`src/rtl/phy_rx_lane.sv`:
```
// Serial PHY receive lane: hunts for the COMMA symbol, locks byte alignment after
// LOCK_COUNT aligned COMMAs, then deserializes MSB-first bytes with a valid flag.
module phy_rx_lane #(
    parameter logic [7:0]  COMMA      = 8'hBC,
    parameter int unsigned LOCK_COUNT = 4
) (
    input  logic       clk_8f,
    input  logic       reset,
    input  logic       serial_in,
    output logic [7:0] data_out,
    output logic       valid_out,
    output logic       active,
    output logic       byte_strobe
);

    typedef enum logic [1:0] {SEARCH, ALIGN, LOCKED} state_t;

    state_t     state, state_nx;
    logic [7:0] sr, sr_nx, data_nx;
    logic [2:0] bit_cnt, bit_cnt_nx;
    logic [3:0] comma_cnt, comma_cnt_nx;
    logic       valid_nx, active_nx, strobe_nx;
    logic       boundary, is_comma;

    assign sr_nx    = {sr[6:0], serial_in};
    assign is_comma = (sr_nx == COMMA);
    assign boundary = (bit_cnt == 3'd7);

    always_ff @(posedge clk_8f or posedge reset) begin
        if (reset) begin
            state       <= SEARCH;
            sr          <= '0;
            bit_cnt     <= '0;
            comma_cnt   <= '0;
            data_out    <= '0;
            valid_out   <= 1'b0;
            active      <= 1'b0;
            byte_strobe <= 1'b0;
        end else begin
            state       <= state_nx;
            sr          <= sr_nx;
            bit_cnt     <= bit_cnt_nx;
            comma_cnt   <= comma_cnt_nx;
            data_out    <= data_nx;
            valid_out   <= valid_nx;
            active      <= active_nx;
            byte_strobe <= strobe_nx;
        end
    end

    always_comb begin
        state_nx     = state;
        bit_cnt_nx   = bit_cnt + 3'd1;
        comma_cnt_nx = comma_cnt;
        data_nx      = data_out;
        valid_nx     = valid_out;
        active_nx    = active;
        strobe_nx    = 1'b0;

        unique case (state)
            SEARCH: begin
                // Restart the bit counter so this detect edge behaves as a boundary
                if (is_comma) begin
                    bit_cnt_nx   = '0;
                    comma_cnt_nx = 4'd1;
                    state_nx     = ALIGN;
                end
            end
            ALIGN: begin
                if (boundary) begin
                    if (is_comma) begin
                        comma_cnt_nx = comma_cnt + 4'd1;
                        if (comma_cnt_nx == 4'(LOCK_COUNT)) begin
                            state_nx  = LOCKED;
                            active_nx = 1'b1;
                        end
                    end else begin
                        state_nx     = SEARCH;
                        comma_cnt_nx = '0;
                    end
                end
            end
            LOCKED: begin
                if (boundary) begin
                    strobe_nx = 1'b1;
                    if (is_comma) begin
                        valid_nx = 1'b0;
                    end else begin
                        data_nx  = sr_nx;
                        valid_nx = 1'b1;
                    end
                end
            end
            default: state_nx = SEARCH;
        endcase
    end

endmodule

```
`config.mk`:
```
export PLATFORM = ihp-sg13g2
export DESIGN_NAME = phy_rx_lane
export DESIGN_NICKNAME = d
export VERILOG_FILES = /design/src/rtl/phy_rx_lane.sv
export SDC_FILE = /design/constraint.sdc
export NUM_CORES = 1
export LEC_CHECK = 0
export BUFFER_PORTS_ARGS = -buffer_cell sg13g2_buf_4
export CAP_MARGIN = 20
export CORE_MARGIN = 22
export CORE_UTILIZATION = 45
export DETAILED_ROUTE_END_ITERATION = 8
export GPL_TIMING_DRIVEN = 0
export PLACE_DENSITY = 0.66
export SLEW_MARGIN = 0
export SYNTH_ARGS = -nofsm -noshare
export SYNTH_HDL_FRONTEND = slang
export SYNTH_SLANG_ARGS = --single-unit
```
`constraint.sdc`:
```
create_clock -name clk_8f -period 1.2 [get_ports clk_8f]
set_input_delay 0.06 -clock clk_8f [delete_from_list [all_inputs] [get_ports clk_8f]]
set_output_delay 0.06 -clock clk_8f [all_outputs]
set_load 0.03 [all_outputs]
```
==> results.tsv <==
stage	metric	value	unit
sta	period utilisation layout	0.919	
sta	Peak Freq	0.907	GHz
critical_path	CP required	1.29	ns
sta	Max-Slew Margin vs Limit	0.914	
grt	largest net degree at the start of global routing	9	
pwr	leakage	136	nW
yosys	Synth area leader	dfrbpq_1	
cts	Clock Path Buffers	2	
min_path	hold path endpoint	sr[4]$_DFF_PP0_	
critical_path	R2R depth	8	
grt	antenna violations before repair	0	
detailed_routing	routed length per instance	25.0	um
cts	CTS root buf	buf_2	
detailed_routing	Pre-antenna DRT Iters	4	
sta	RSZ-0062 raised after global routing	no	
floorplanning	Placeable Area	0.00435	mm^2
grt	GRT Util Overall	0.0390	
detailed_routing	vias per cell	6.19	
grt	vias in the first global route	813	
sta	# setup viols final	0	
min_path	hold path startpoint	sr[3]$_DFF_PP0_	
grt	first-pass GRT wire length	5230	um
critical_path	Worst Path Max Fanout	8	
placed_design	placed inst area	0.00233	mm^2
pwr	Max IR drop VDD	4.13	mV
yosys	predominant post-synthesis flop cell	dfrbpq_1	
critical_path	critical path class	flop to flop	
yosys	post-synth top area share	0.632	
detailed_routing	DRT Wirelength	3170	um
detailed_routing	vias post-DR	786	
yosys	YS warnings	1	
detailed_routing	# DRC	0	
layout	layout cell share with drive strength beyond 1	0.252	
critical_path	R2R Setup Slk	0.1	ns
cts	Clk pin slew, worst setup/hold paths	0.08	ns
floorplanning	# rows	17	
cts	CTS H-tree lvls	2	
sta	worst hold slack	0.221	ns
sta	Final min period	1.10	ns
detailed_routing	DR iter-0 viols	33	
critical_path	capturing point of the worst reg2reg path	data_out[4]$_DFFE_PP0P_	
cts	CTS tree	built	
floorplanning	Initial Util	0.481	
yosys	FF+latch count, synth	27	
pwr	Cell Pwr Density	625	mW/mm^2
yosys	Synth cell types	23	
sta	Fin Clk Skew	0.0102	ns
sta	Final Hold Viols	0	
min_path	Hold Path Class	flop to flop	
yosys	average cell area after synthesis	21.3	um^2
sta	pins over their fanout limit	0	
sta	Final Max Tran Viols	0	
yosys	Area contributors post-synth	dfrbpq_1 63%, mux2_2 5.7%, nand4_1 4.7%	
yosys	Syn Nets	101	
min_path	cell count of the worst hold path	0	
cts	worst skew pair latency	0.20	ns
floorplanning	Die Y	112	um
floorplanning	I/O pin count	14	
sta	Worst-Margin Slew	0.216	ns
status	status	complete, no violations	
placed_design	IO buf count	13	
yosys	Syn Std Cell Area	0.00209	mm^2
layout	fin nets	131	
flow_run	Max Cap Viol	0	
critical_path	nature of the critical path startpoint	flop	
layout	P&R area growth vs syn	15.9	%
placed_design	HPWL Detailed	2440	um
floorplanning	# Taps	0	
floorplanning	die width	112	um
layout	ant diodes	0	
layout	final instance area	0.00242	mm^2
critical_path	Setup crit end kind	flop	
yosys	Post-Syn Instances	98	
floorplanning	die area	0.0126	mm^2
grt	total gr overflow	0	
detailed_routing	Post-DRT Antenna Nets	0	
cts	clock buffer count from CTS	5	
critical_path	reg2reg start	state[0]$_DFFE_PP0P_	
yosys	register area share after synthesis	0.632	
cts	clock sink count	27	
critical_path	Arr. time, crit path	1.19	ns
placed_design	Placer Congestion	0.485	
==> area by class of cell <==
class	count	area (um^2)
plain buffers	3	61.7
clock buffers	5	45.4
inverters	6	32.7
multi-input cells	62	675
clock inverters	1	5.44
flip-flops and latches	27	1320
repair buffers	23	281
fillers	226	1930
==> cell usage in the layout, fill, tap and decap left out, types with 2 or more instances in the layout <==
cell | netlist | final
nor3_1 | 2 | 2
nand2b_1 | 2 | 2
dfrbpq_1 | 27 | 27
buf_2 | 0 | 7
o21ai_1 | 6 | 6
inv_1 | 6 | 7
buf_4 | 1 | 15
and2_1 | 2 | 2
nor2b_1 | 2 | 2
mux2_2 | 6 | 6
nand3_1 | 7 | 7
buf_8 | 2 | 2
nand2_1 | 5 | 5
nor2_1 | 8 | 8
a21oi_1 | 3 | 3
mux2_1 | 3 | 3
buf_1 | 0 | 6
nand4_1 | 9 | 9
==> worst max-delay path, stage by stage, from the launching register on <==
cell and delay, ns:
dfrbpq_1 0.20, buf_8 0.08, buf_2 0.10, nand2b_1 0.12
nor2_2 0.09, nand2_2 0.07, buf_8 0.08, buf_4 0.10
mux2_2 0.15
==> power by group <==
group | total, mW | switching (mW) | internal (mW)
Combinational | 0.0632 | 0.0332 | 0.0300
Sequential | 1.19 | 0.00915 | 1.18
Clock | 0.262 | 0.175 | 0.0865
==> cells by family (layout without fill, tap and decap cells) <==
group | after synthesis | in the layout | share of synthesized area
multiplexers | 9 | 9 | 0.0833
buffers and inverters | 9 | 38 | 0.0451
AO/OA/AOI/OAI | 9 | 9 | 0.0390
AND/OR/NAND/NOR | 42 | 42 | 0.186
XOR/XNOR | 2 | 2 | 0.0139
flip-flops | 27 | 27 | 0.632
==> layer usage <==
layer,GRT usage,wire (um),up-vias,share of wire
Metal5,0,0,-,0
Metal4,0,36,0,0.011
Metal3,0.0553,1330,11,0.42
Metal2,0.107,1810,354,0.57
Metal1,-,-,421,-
==> registers in the layout (all words and copies together), names as in the netlist <==
register	count
state	2
data_out	8
bit_cnt	3
comma_cnt	4
valid_out	1
byte_strobe	1
sr	7
active	1
==> metrics by stage <==
stage	setup TNS, ns	power (mW)	util	instances	setup slack [ns]
after floorplan	0	1.24	-	98	0.283
after global placement	0	1.27	0.524	111	0.138
after detailed placement	-0.712	1.28	0.536	118	-0.111
after CTS	0	1.53	0.554	126	0.0128
after global routing	0	1.56	0.557	127	0.0302
final	0	1.52	0.557	127	0.0970
==> worst max path at each step <==
stage | startpoint | cells after the start | end | slack (ns)
global placement | sr[1]$_DFF_PP0_ | 5 | data_out[3]$_DFFE_PP0P_ | 0.14
finish | state[0]$_DFFE_PP0P_ | 8 | data_out[4]$_DFFE_PP0P_ | 0.1
CTS | state[0]$_DFFE_PP0P_ | 8 | data_out[4]$_DFFE_PP0P_ | 0.01
detailed placement | sr[1]$_DFF_PP0_ | 6 | data_out[4]$_DFFE_PP0P_ | -0.11
floorplan | sr[4]$_DFF_PP0_ | 5 | data_out[2]$_DFFE_PP0P_ | 0.28
global route | state[0]$_DFFE_PP0P_ | 8 | data_out[4]$_DFFE_PP0P_ | 0.03
==> synth_stat cells, types with 2 or more instances <==
master,instances
dfrbpq_1,27
nand4_1,9
nor2_1,8
nand3_1,7
inv_1,6
mux2_2,6
o21ai_1,6
nand2_1,5
a21oi_1,3
mux2_1,3
and2_1,2
buf_8,2
nand2b_1,2
nor2b_1,2
nor3_1,2
==> repair_timing <==
action	4_1_cts	5_1_grt
setup buffers	1	1
hold endpoints to repair	1	0
hold buffers	1	0
endpoints found under the setup margin	7	9
pin swaps	1	1
gates resized for setup	2	2
Note: power is estimated with default switching activity, not from simulation.
